`src/rtl/hc595_count_display.sv`:
```
// Multi-digit up/down counter with prescaler, rendered as 7-segment glyphs and
// shifted out to a chain of 74HC595s whenever the displayed value changes.
module hc595_count_display #(
    parameter int DIGITS   = 4,
    parameter int MODULUS  = 10,
    parameter int STEP_DIV = 12_000_000,
    parameter int SCLK_DIV = 4
) (
    input  logic                  CLK_i,
    input  logic                  RST_N_i,
    input  logic                  en_i,
    input  logic                  up_i,
    input  logic                  clr_i,
    output logic [4*DIGITS-1:0]   count_o,
    output logic                  busy_o,
    output logic                  SR_DATA_o,
    output logic                  SR_CLK_o,
    output logic                  SR_LATCH_o
);

    localparam int PRE_W      = $clog2(STEP_DIV);
    localparam int FRAME_BITS = 8 * DIGITS;
    localparam int BIT_W      = $clog2(FRAME_BITS);
    localparam int TMR_W      = (SCLK_DIV > 1) ? $clog2(SCLK_DIV) : 1;

    localparam logic [PRE_W-1:0] PRE_LAST = PRE_W'(STEP_DIV - 1);
    localparam logic [3:0]       DIG_LAST = 4'(MODULUS - 1);
    localparam logic [TMR_W-1:0] TMR_LAST = TMR_W'(SCLK_DIV - 1);
    localparam logic [BIT_W-1:0] BIT_LAST = BIT_W'(FRAME_BITS - 1);

    typedef enum logic [1:0] {IDLE, SHIFT_LO, SHIFT_HI, LATCH} state_t;

    state_t                 state_reg, state_next;
    logic [PRE_W-1:0]       pre_reg, pre_next;
    logic [4*DIGITS-1:0]    count_reg, count_next, digits_stepped;
    logic                   pend_reg, pend_next;
    logic                   armed_reg;
    logic [TMR_W-1:0]       tmr_reg, tmr_next;
    logic [BIT_W-1:0]       bit_reg, bit_next;
    logic [FRAME_BITS-1:0]  sr_reg, sr_next, frame_word;
    logic                   busy_reg, data_reg, sclk_reg, latch_reg;
    logic                   step, start;
    logic [DIGITS-1:0]      carry;

    function automatic logic [7:0] glyph(input logic [3:0] v);
        case (v)
            4'h0: return 8'h3F;  4'h1: return 8'h06;
            4'h2: return 8'h5B;  4'h3: return 8'h4F;
            4'h4: return 8'h66;  4'h5: return 8'h6D;
            4'h6: return 8'h7D;  4'h7: return 8'h07;
            4'h8: return 8'h7F;  4'h9: return 8'h6F;
            4'hA: return 8'h77;  4'hB: return 8'h7C;
            4'hC: return 8'h39;  4'hD: return 8'h5E;
            4'hE: return 8'h79;  default: return 8'h71;
        endcase
    endfunction

    assign step     = en_i && (pre_reg == PRE_LAST);
    assign carry[0] = step;

    // Ripple carry/borrow: a digit moves only when every lower digit wraps.
    generate
        for (genvar gi = 0; gi < DIGITS; gi++) begin : g_digit
            logic [3:0] d;
            logic       at_edge;
            assign d       = count_reg[4*gi +: 4];
            assign at_edge = up_i ? (d == DIG_LAST) : (d == 4'd0);
            assign digits_stepped[4*gi +: 4] =
                !carry[gi] ? d :
                up_i       ? (at_edge ? 4'd0 : d + 4'd1) :
                             (at_edge ? DIG_LAST : d - 4'd1);
            assign frame_word[8*gi +: 8] = glyph(d);
            if (gi < DIGITS - 1) begin : g_carry
                assign carry[gi+1] = carry[gi] & at_edge;
            end
        end
    endgenerate

    always_comb begin
        pre_next = pre_reg;
        if (clr_i)
            pre_next = '0;
        else if (en_i)
            pre_next = step ? '0 : pre_reg + 1'b1;
    end

    assign count_next = clr_i ? '0 : digits_stepped;

    always_comb begin
        state_next = state_reg;
        tmr_next   = tmr_reg;
        bit_next   = bit_reg;
        sr_next    = sr_reg;
        start      = 1'b0;
        case (state_reg)
            IDLE: begin
                if (pend_reg && armed_reg) begin
                    state_next = SHIFT_LO;
                    tmr_next   = '0;
                    bit_next   = '0;
                    sr_next    = frame_word;
                    start      = 1'b1;
                end
            end
            SHIFT_LO: begin
                if (tmr_reg == TMR_LAST) begin
                    state_next = SHIFT_HI;
                    tmr_next   = '0;
                end else begin
                    tmr_next = tmr_reg + 1'b1;
                end
            end
            SHIFT_HI: begin
                if (tmr_reg == TMR_LAST) begin
                    tmr_next = '0;
                    if (bit_reg == BIT_LAST) begin
                        state_next = LATCH;
                    end else begin
                        state_next = SHIFT_LO;
                        bit_next   = bit_reg + 1'b1;
                        sr_next    = {sr_reg[FRAME_BITS-2:0], 1'b0};
                    end
                end else begin
                    tmr_next = tmr_reg + 1'b1;
                end
            end
            LATCH: begin
                if (tmr_reg == TMR_LAST) begin
                    state_next = IDLE;
                    tmr_next   = '0;
                end else begin
                    tmr_next = tmr_reg + 1'b1;
                end
            end
            default: state_next = IDLE;
        endcase
    end

    // A change landing on the snapshot edge must still queue a follow-up frame.
    assign pend_next = (count_next != count_reg) | (pend_reg & ~start);

    always_ff @(posedge CLK_i or negedge RST_N_i) begin
        if (!RST_N_i) begin
            state_reg <= IDLE;
            pre_reg   <= '0;
            count_reg <= '0;
            pend_reg  <= 1'b1;
            armed_reg <= 1'b0;
            tmr_reg   <= '0;
            bit_reg   <= '0;
            sr_reg    <= '0;
            busy_reg  <= 1'b0;
            data_reg  <= 1'b0;
            sclk_reg  <= 1'b0;
            latch_reg <= 1'b0;
        end else begin
            state_reg <= state_next;
            pre_reg   <= pre_next;
            count_reg <= count_next;
            pend_reg  <= pend_next;
            armed_reg <= 1'b1;
            tmr_reg   <= tmr_next;
            bit_reg   <= bit_next;
            sr_reg    <= sr_next;
            busy_reg  <= (state_next != IDLE);
            data_reg  <= ((state_next == SHIFT_LO) || (state_next == SHIFT_HI)) ?
                         sr_next[FRAME_BITS-1] : 1'b0;
            sclk_reg  <= (state_next == SHIFT_HI);
            latch_reg <= (state_next == LATCH);
        end
    end

    assign count_o    = count_reg;
    assign busy_o     = busy_reg;
    assign SR_DATA_o  = data_reg;
    assign SR_CLK_o   = sclk_reg;
    assign SR_LATCH_o = latch_reg;

endmodule
```
`config.mk`:
```
export PLATFORM = asap7
export DESIGN_NAME = hc595_count_display
export DESIGN_NICKNAME = d
export VERILOG_FILES = /design/src/rtl/hc595_count_display.sv
export SDC_FILE = /design/constraint.sdc
export NUM_CORES = 1
export LEC_CHECK = 0
export BUFFER_PORTS_ARGS = -buffer_cell BUFx4_ASAP7_75t_R
export CORE_MARGIN = 1.5
export CORE_UTILIZATION = 57
export CORNER = BC
export DETAILED_ROUTE_END_ITERATION = 8
export PLACE_DENSITY = 0.76
export SLEW_MARGIN = 10
export SYNTH_ARGS = -nofsm -noshare
export SYNTH_HDL_FRONTEND = slang
export SYNTH_SLANG_ARGS = --single-unit
export TNS_END_PERCENT = 50
```
`constraint.sdc`:
```
# times in ps, capacitances in fF
create_clock -name CLK_i -period 830 [get_ports CLK_i]
set_clock_uncertainty 20 [all_clocks]
set_input_delay 41.5 -clock CLK_i [delete_from_list [all_inputs] [get_ports CLK_i]]
set_output_delay 41.5 -clock CLK_i [all_outputs]
set_load 5 [all_outputs]
```
## Yosys cells after proc, flatten, opt, wreduce, memory -nomap -nowiden

Memory sizes are Yosys's and may differ from the RTL's.
Cells that the tools add are included.

| word-level totals | value |
|---|---|
| bits in read-only memories | 448 |
| register bits | 87 |
| memories kept | 4 |
| logic and storage cells | 108 |

| cells by class | value |
|---|---|
| mux-type cells | 44 |
| equal/unequal tests | 17 |
| add/sub/neg operators | 11 |
| bitwise operators | 6 |
| reduce and logical (&&, ||, !) cells | 13 |

Memories:

| memory | depth | bits a word | read ports | clocked after Yosys merged registers in | wr ports | line | source |
|---|---|---|---|---|---|---|---|
| (name not given) | 16 | 7 | 1 | 0 | 0 | 46 | `case (v)` |
| (name not given) | 16 | 7 | 1 | 0 | 0 | 46 |  |
| (name not given) | 16 | 7 | 1 | 0 | 0 | 46 |  |
| (name not given) | 16 | 7 | 1 | 0 | 0 | 46 |  |

Operators with widths:

| operator | count |
|---|---|
| $mux 32 | 3 |
| $mux 24 | 3 |
| $mux 4 | 16 |
| $pmux 32 s2 | 1 |
| $add 24x1->24 const B | 1 |
| $eq 24x24->1 const B | 1 |
| $add 4x1->4 const B | 4 |
| $eq 4x4->1 const B | 4 |
| $logic_not 4->1 | 4 |
| $mux 16 | 1 |
| $ne 16x16->1 | 1 |
| $sub 4x1->4 const B | 4 |
| $mux 5 | 3 |
| $mux 2 | 7 |
| $eq 2x2->1 const B | 5 |
| $pmux 5 s2 | 1 |
| $pmux 2 s4 | 1 |
| $mux 1 | 7 |
| $ne 2x2->1 const B | 3 |
| $reduce_bool 2->1 | 3 |
| $add 5x1->5 const B | 1 |
| $eq 5x5->1 const B | 1 |
| $and 1x1->1 | 4 |
| $eq 2x1->1 const B | 2 |
| other kinds (9) | 10 |

## Depth between registers and ports, before layout

Gate-level depths: netlist of run 1.

| logic depth | value |
|---|---|
| depth in word-level cells | 9 |
| gate-level depth with buffers | 10 |

## Worst setup path before layout of run 1

Ideal clock, no wire load.

| path | value |
|---|---|
| kind | register -> register |
| start point | register pre_reg[0] |
| end point | register pre_reg[23] |
| setup slack | 551.3 ps |
| setup time | 5.8 ps |
| data required time | 804.2 ps |
| arrival | 252.9 ps |
| period minus slack after synthesis | 278.7 ps |
| buffers on the path | 0 |
| cell stages (with the launch flop) | 8 |
| path through | DFFASRHQNx1 -> OR4x2 -> OR5x1 -> OR4x1 -> OR3x1 -> OR3x1 -> XNOR2x1 -> AO32x1 |

| between the ends | value |
|---|---|
| longest elaborated chain between the ends | 5 |
| elaborated cells on any way between the ends | 6 |
| those cells by class | add/sub (1); eq/ne (1); mux (3); reduce/logical (1) |

Ends and longest elaborated chain:

| what | line | source |
|---|---|---|
| start: declaration | 34 | `logic [PRE_W-1:0] pre_reg, pre_next;` |
| start signal: assignment | 158 | `pre_reg <= pre_next;` |
| branches (longest 2 deep; another with $add 24x1->24) | - |  |
| $mux 24 (*) | 84 | `pre_next = step ? '0 : pre_reg + 1'b1;` |
| $mux 24 (*) | 83 | `else if (en_i)` |
| $mux 24 (*) | 81 | `if (clr_i)` |

Every way passes the cells marked *. The select of a mux whose other input is x is not followed.
A chain may end at the register's enable or synchronous reset.

## Worst setup path after layout of run 1

| path | value |
|---|---|
| start point | register state_reg[0] |
| end point | register sr_reg[19] |

| between the ends | value |
|---|---|
| longest elaborated chain between the ends | 3 |
| elaborated cells on any way between the ends | 8 |
| those cells by class | eq/ne (4); mux (1); reduce/logical (3) |

Ends and longest elaborated chain:

| what | line | source |
|---|---|---|
| start: declaration | 33 | `state_t state_reg, state_next;` |
| start signal: assignment | 157 | `state_reg <= state_next;` |
| $eq 2x2->1 or $logic_not 2->1 (tied branches) | 95 | `case (state_reg)` |
| $ne 2x2->1 (no source line) or $reduce_bool 2->1 (tied branches) | - |  |
| $reduce_and 4->1 (no source line) | - |  |
| end signal: assignment | 164 | `sr_reg <= sr_next;` |
| end: declaration | 40 | `logic [FRAME_BITS-1:0] sr_reg, sr_next, frame_word;` |

Several ways; a longest one is shown, not always the timed one.

==> results of run 1 <==
[through the flow]
step	hold slack, ps	cell area [um^2]	std cells	power (uW)
5_1_grt	1.45	95.4	843	520
3_3_place_gp	17.3	93.3	825	402
4_1_cts	1.96	95.3	842	503
3_5_place_dp	17.7	93.5	826	407
2_1_floorplan	-4.29	92.0	762	387
6_report	3.41	95.4	843	503
[power groups by stage]
stage	logic, uW	registers, uW	clock network (uW)
2_1_floorplan	179	207	0
3_3_place_gp	188	214	0
3_5_place_dp	193	215	0
4_1_cts	193	211	98.5
5_1_grt	203	214	103
6_report	193	211	97.9
[per-layer routing]
layer	vias up	track usage [%]
M7	-	0
M6	0	0
M5	0	1.85
M4	31	1.38
M3	441	17.8
M2	3588	20.9
M1	2428	-
[worst min path at each step]
stage,start,end,slack [ps],depth (start not counted)
after global placement,sr_reg[7],sr_reg[7],17,1
after detailed placement,sr_reg[7],sr_reg[7],18,1
after global routing,clr_i,count_o[2],1,3
after CTS,clr_i,count_o[2],2,3
final,clr_i,count_o[2],3,3
after floorplan,RST_N_i,pend_reg,-4,0
[tightest hold or removal path: stages]
cell and delay [ps]:
BUFx2 10, BUFx4 24, AOI21x1 8
[what timing repair did]
| item | 4_1_cts | 5_1_grt |
|---|---|---|
| hold endpoints to repair | 6 | 3 |
| setup buffers | 0 | 0 |
| hold buffers | 2 | 1 |
[cells in the final DEF (no fill, tap or decap), types with 2 or more instances in the layout]
master,netlist,routed
OAI22x1,4,4
OA21x2,31,31
XOR2x2,10,10
AND3x1,27,27
AO22x1,3,3
AND4x1,13,13
OR2x2,21,21
OAI21x1,27,27
AOI21x1,7,7
BUFx12,0,2
AND2x2,29,29
OA211x2,28,28
NAND3x1,2,2
AO222x2,2,2
AO21x1,59,59
NOR2x1,25,25
OR4x1,16,16
AO32x1,6,6
AOI211x1,4,4
NOR3x1,3,3
DFFASRHQNx1,87,87
XNOR2x2,15,15
OR3x1,73,73
INVx2,2,2
MAJx2,2,2
AND5x1,5,5
TIEHIx1,1,88
AO221x1,8,8
OR5x1,4,4
BUFx4,0,33
NAND2x1,46,46
INVx1,59,59
BUFx2,51,6
[cell type report]
cell class	instances	area (um^2)
timing repair buffer	28	2.87
inverter	61	2.70
fill	817	55.5
clock buffer	14	1.60
sequential	87	33.0
tap	90	2.62
tie	88	3.85
multi-input combinational	475	48.7
[cell usage after synthesis, drive strengths merged, types with 16 or more instances]
library cell  number
DFFASRHQN         87
OR3               73
INV               61
AO21              59
BUF               51
NAND2             46
OA21              31
AND2              29
OA211             28
AND3              27
OAI21             27
NOR2              25
OR2               21
OR4               17
XNOR2             16
[cells by family (layout without fill, tap and decap cells)]
family	after synthesis	after routing	synth area share [%]
AOI/OAI and AO/OA	182	182	22.7
adders and majority gates	2	2	0.298
xor gates and xnor gates	26	26	4.75
DFF	87	87	37.4
and+or+nand+nor	265	265	27.5
buffers and inverters	112	103	7.28
other	1	88	0.0496
==> out/results.ini, run 1 <==
[global_routing]
grt_max_degree=88
grt_util_all_layers_pct=8.65
first_global_vias=5575
grt_pass1_wl_um=2790
gr-total-overflow=0

[floorplanning]
core-area_um2=151
die_w_um=15.4
row_count=45
die_y_um=15.4
die_area_um2=238
io_pins=25
start_util_pct=58.4

[yosys]
yosysTopAreaCellShare_pct=37.4
ys_ff_latch=87
ys_types=36
yosysTopAreaCell=DFFASRHQNx1
syn_inst=675
synth_ff_type=DFFASRHQNx1
async_reset_ff_share_pct=100
yosys_warnings=1
syn_area_um2=88.2
avgSynthCellArea_um2=0.131
synth_seq_area_share_pct=37.4
yosys-top-cells-area=DFFASRHQNx1, OR3x1, AO21x1

[sta]
clock.fmax_ghz=2.69
worstMarginPinSlew_ps=185
tns_ps=0
period_needed_ps=371
rsz0062_at_grt=no
setup_ws_ps=459
slew-limit-headroom_pct=42.3
hold_viol_final=0
setup_viol=0
finalMaxSlewViolations=0
post-route-period-util_pct=44.7

[drt]
ant_nets=0
drtPass1Iterations=4
wl_m3_um=892
vias=6488
drc=0
routed_wl_um=1710
dr.first_iter.drc_count=249
wl_m4_um=162
routedWlPerCell_um=2.02
viasPerCell=7.70
routed.top_layer=M5
m2_length_um=626

[critical_path]
reg2reg_slack_ps=459
crit_fanout=35
critPathMaxStageDelay_ps=81
crit_type=flip-flop to flip-flop
cp-end-kind=flip-flop
rr_endpoint=sr_reg[19]
cp.depth=6
reg2reg_depth=6
cpMaxStageDelayCell=AO21x1
cp.arrival_ps=387
timing.critical_path.from=state_reg[0]
crit_buf_inv=1
cp-start-kind=flip-flop
r2r_start=state_reg[0]
crit_chain=NAND2x1, OA21x2, AO21x1, OR3x1, OA211x2, INVx1
critical_path.top_delay_family=compound AO/OA/AOI/OAI gates
crit_required_ps=846
endpoint=sr_reg[19]

[cts]
ctsHtreeMaxLevel=3
cts_tree=built
root_buffer=BUFx4
cts_buffers=9
clk_path_buf_depth=2
clock_latency_ps=48
clkTransAtPathRegs_ps=19
cts_sinks=87
cts_resized=0

[cells_and_area]
syn_to_final_growth_pct=8.15
nets=755
diodes=0
largest_reg_flops=32
fin_util_pct=63.2
layout-drive-gt1-share_pct=24.6

[power]
p_comb_share_pct=38.5
max-vdd-ir-drop_uv=1680
power_density_nw_per_um2=5270
clockPowerShare_pct=19.5
p_seq_share_pct=42.1
p_sw_share_pct=36.1
p_int_uw=321
p_switching_uw=181
power_leakage_uw=0.0494

[job]
drv_cap=0

[placed_design]
globalplace.congestion=0.541
hpwl_um=1180
port_buffers=24
dp_slack_ps=465

[status]
outcome=finished, final reports clean

[min_path]
hp-class=input pin to flip-flop

(Power assumes the default switching activity.)
==> inputs of run 2 (changes only) <==
- PLACE_DENSITY: 0.76 -> 0.79
- clock period: 830 -> 325 ps (I/O delays scaled with it)
==> out/results.ini, run 2 (synthesized netlist as in run 1, its figures left out) <==
[status]
outcome=finished, final reports clean

[critical_path]
crit_chain=OR4x2, OR5x1, OR4x1, OR3x1, OR3x1, XNOR2x1, AO32x1
crit_type=flip-flop to flip-flop
cp-end-kind=flip-flop
crit_fanout=7
cp-start-kind=flip-flop
cp.arrival_ps=321
cp_common_cell=OR3x1
cpMaxStageDelayCell=DFFASRHQNx1
critPathMaxStageDelay_ps=53
crit_required_ps=351

[cells_and_area]
largest_reg_flops=32
syn_to_final_growth_pct=11.7
layout_common_cells=TIEHIx1, DFFASRHQNx1, OR3x1
diodes=0
layout-drive-gt1-share_pct=27.9
nets=788
final_common_cell=TIEHIx1
fin_util_pct=65.3

[floorplanning]
io_pins=25
die_y_um=15.4
core-area_um2=151
die_w_um=15.4
row_count=45
start_util_pct=58.4
die_area_um2=238

[global_routing]
gr-total-overflow=0
grt_max_degree=62
grt_util_all_layers_pct=8.88
first_global_vias=5815
grt_pass1_wl_um=2870

[drt]
m2_length_um=639
viasPerCell=7.70
drtPass1Iterations=4
routedWlPerCell_um=1.98
drc=0
ant_nets=0
vias=6761
wl_m3_um=876
dr.first_iter.drc_count=331
wl_m4_um=198
routed_wl_um=1740
routed.top_layer=M5

[cts]
cts_buffers=9
cts_tree=built
clk_path_buf_depth=2
clkTransAtPathRegs_ps=21
ctsHtreeMaxLevel=3
post-cts-setup-buffers=0
root_buffer=BUFx4
clock_latency_ps=49
cts_sinks=87

[sta]
period_needed_ps=295
slew-limit-headroom_pct=35.5
rsz0062_at_grt=no
tns_ps=0
setup_viol=0
clock.fmax_ghz=3.39
setup_ws_ps=30.0
finalMaxSlewViolations=0
worstMarginPinSlew_ps=207
post-route-period-util_pct=90.8
hold_viol_final=0

[power]
power_leakage_uw=0.0534
max-vdd-ir-drop_uv=5310
power_density_nw_per_um2=13500

[min_path]
hp-class=input pin to flip-flop

[job]
drv_cap=0

[placed_design]
port_buffers=24
hpwl_um=1220
dp_slack_ps=35.1
globalplace.congestion=0.568

-- run 2: stage by stage --
stage | std cells | instance area, um^2 | total power [uW] | hold WS, ps
final | 878 | 98.5 | 1330 | 9.28
after global routing | 878 | 98.5 | 1380 | 7.14
after CTS | 878 | 98.5 | 1330 | 6.65
after detailed placement | 849 | 95.6 | 1050 | 17.7
after global placement | 849 | 95.6 | 1040 | 16.7
after floorplan | 762 | 92.0 | 987 | -29.5
-- run 2: critical path: cells and delay by family (launching register included) --
| family | cells | cell delay [ps] |
|---|---|---|
| and+or+nand+nor | 5 | 180 |
| DFF | 1 | 53 |
| xor gates and xnor gates | 1 | 16 |
| AOI/OAI and AO/OA | 1 | 22 |
-- run 2: cell type report --
| cell class | instances | area (um^2) |
|---|---|---|
| Clock buffer | 12 | 1.62 |
| Clock inverter | 4 | 0.379 |
| Fill cell | 768 | 52.4 |
| Inverter | 61 | 2.70 |
| Multi-Input combinational cell | 475 | 48.7 |
| Sequential cell | 87 | 33.0 |
| Tap cell | 90 | 2.62 |
| Tie cell | 88 | 3.85 |
| Timing Repair Buffer | 61 | 5.61 |
-- run 2: report_power, final --
part | leakage, uW | switching [uW] | internal [uW]
Combinational | 0.0423 | 260 | 254
Clock | 0.00166 | 148 | 137
Sequential | 0.00938 | 77.7 | 456
-- run 2: timing repair --
| item | CTS | global route |
|---|---|---|
| hold endpoints to repair | 99 | 0 |
| resized for setup | 0 | 0 |
| hold buffers | 13 | 0 |
-- run 2: final timing paths --
kind | from | end | slack, ps | cells after the start
worst max-delay path | pre_reg[0] | pre_reg[23] | 30 | 7
min in group asynchronous | RST_N_i | pre_reg[18] | 12 | 5
max in group asynchronous | RST_N_i | sr_reg[3] | 208 | 5
worst min-delay path | clr_i | pre_reg[22] | 9 | 5
worst min register to register | sr_reg[31] | sr_reg[31] | 17 | 1
worst max register to register | pre_reg[0] | pre_reg[23] | 30 | 7
-- run 2: per-layer routing --
layer | GRT usage (%) | up-vias
M4 | 1.90 | 38
M3 | 17.6 | 501
M6 | 0 | 0
M5 | 2.00 | 0
M1 | - | 2495
M2 | 21.7 | 3727
M7 | 0 | -
==> inputs of run 3 (changes only) <==
- CORE_ASPECT_RATIO: default -> 1.4
==> out/results.ini, run 3 (synthesized netlist as in run 1, its figures left out) <==
[critical_path]
cp_common_cell=OR3x1
crit_buf_inv=0
reg2reg_slack_ps=28
critical_path.top_delay_family=simple AND/OR/NAND/NOR gates
crit_fanout=7
reg2reg_depth=7
r2r_start=pre_reg[0]
rr_endpoint=pre_reg[23]
cpMaxStageDelayCell=DFFASRHQNx1
cp-start-kind=flip-flop
crit_chain=OR4x2, OR5x1, OR4x1, OR3x1, OR3x1, XNOR2x1, AO32x1
critPathMaxStageDelay_ps=53
cp.arrival_ps=321
cp-end-kind=flip-flop
crit_type=flip-flop to flip-flop
crit_required_ps=349
timing.critical_path.from=pre_reg[0]

[cts]
clk_path_buf_depth=2
cts_hold_buf=12
cts_resized=0
clkTransAtPathRegs_ps=21
root_buffer=BUFx4
cts_buffers=9
cts_tree=built
ctsHtreeMaxLevel=3
post-cts-setup-buffers=0
cts_sinks=87
clock_latency_ps=50

[floorplanning]
die_area_um2=239
start_util_pct=57.7
core-area_um2=153
die_y_um=17.7
row_count=54
io_pins=25
die_w_um=13.5

[drt]
vias=6616
drtPass1Iterations=4
routed_wl_um=1730
wl_m3_um=1010
drc=0
viasPerCell=7.38
dr.first_iter.drc_count=193
m2_length_um=555
wl_m4_um=145
ant_nets=0
routedWlPerCell_um=1.93

[sta]
setup_ws_ps=28.4
fin_hold_ws_ps=4.81
clock.fmax_ghz=3.37
period_needed_ps=297
rsz0062_at_grt=no
hold_viol_final=0
worstMarginPinSlew_ps=208
finalMaxSlewViolations=0
slew-limit-headroom_pct=35.2
setup_viol=0
tns_ps=0
post-route-period-util_pct=91.2

[cells_and_area]
final_common_cell=TIEHIx1
layout-drive-gt1-share_pct=28.0
fin_util_pct=64.6
diodes=0
syn_to_final_growth_pct=11.8
fillCellCount=842
layout_common_cells=TIEHIx1, DFFASRHQNx1, OR3x1
largest_reg_flops=32
nets=789

[global_routing]
first_global_vias=6007
grt_max_degree=57
gr-total-overflow=0
grt_pass1_wl_um=2860
grt_util_all_layers_pct=8.76

[power]
power_leakage_uw=0.0528
max-vdd-ir-drop_uv=9640
power_density_nw_per_um2=13000

[placed_design]
port_buffers=24
dp_slack_ps=35.2
hpwl_um=1250
globalplace.congestion=0.572

[job]
drv_cap=0

[min_path]
hp-class=input pin to asynchronous set/reset pin

[status]
outcome=finished, final reports clean

==> run 3: worst register-to-register path, delay by kind of cell, from the launching register on <==
kind / cells / stage delay [ps]
flip-flops: 1 / 53
XOR/XNOR: 1 / 16
AND/OR/NAND/NOR: 5 / 181
AO/OA/AOI/OAI: 1 / 22
==> run 3: per-stage QoR <==
| stage | cell area (um^2) | total power, uW | std cells |
|---|---|---|---|
| after global placement | 96.2 | 1040 | 869 |
| after global routing | 98.6 | 1320 | 897 |
| after CTS | 98.6 | 1280 | 897 |
| after floorplan | 92.0 | 987 | 762 |
| after detailed placement | 96.2 | 1050 | 869 |
| final | 98.6 | 1280 | 897 |
==> run 3: per-layer routing <==
metal  vias up  share of wire (%)  GRT usage (%)
M2        3694                 32           18.5
M4          28                8.4           1.74
M1        2498                  -              -
M5           0               0.98           1.42
M7           -                  0              0
M6           0                  0              0
M3         396                 59           20.4
==> run 3: cell type report <==
class	count	area, um^2	area share (%)
sequential	87	33.0	33.4
multi-input combinational	475	48.7	49.4
tap	108	3.15	3.19
inverter	61	2.70	2.74
timing repair buffer	62	5.66	5.74
clock inverter	6	0.539	0.547
tie	88	3.85	3.90
clock buffer	10	0.991	1.01
==> run 3: how the worst max path moves through the flow <==
stage	to	slack [ps]	cells past startpoint
after CTS	pre_reg[23]	31	7
after global placement	pre_reg[23]	39	7
after detailed placement	pre_reg[23]	35	7
after floorplan	pre_reg[23]	46	7
after global routing	pre_reg[23]	24	7
final	pre_reg[23]	28	7
==> run 3: where the power goes <==
part	switching, uW	leakage [uW]	internal (uW)
Combinational	259	0.0423	253
Sequential	76.8	0.00938	456
Clock	150	0.00114	83.1
Total	486	0.0528	791
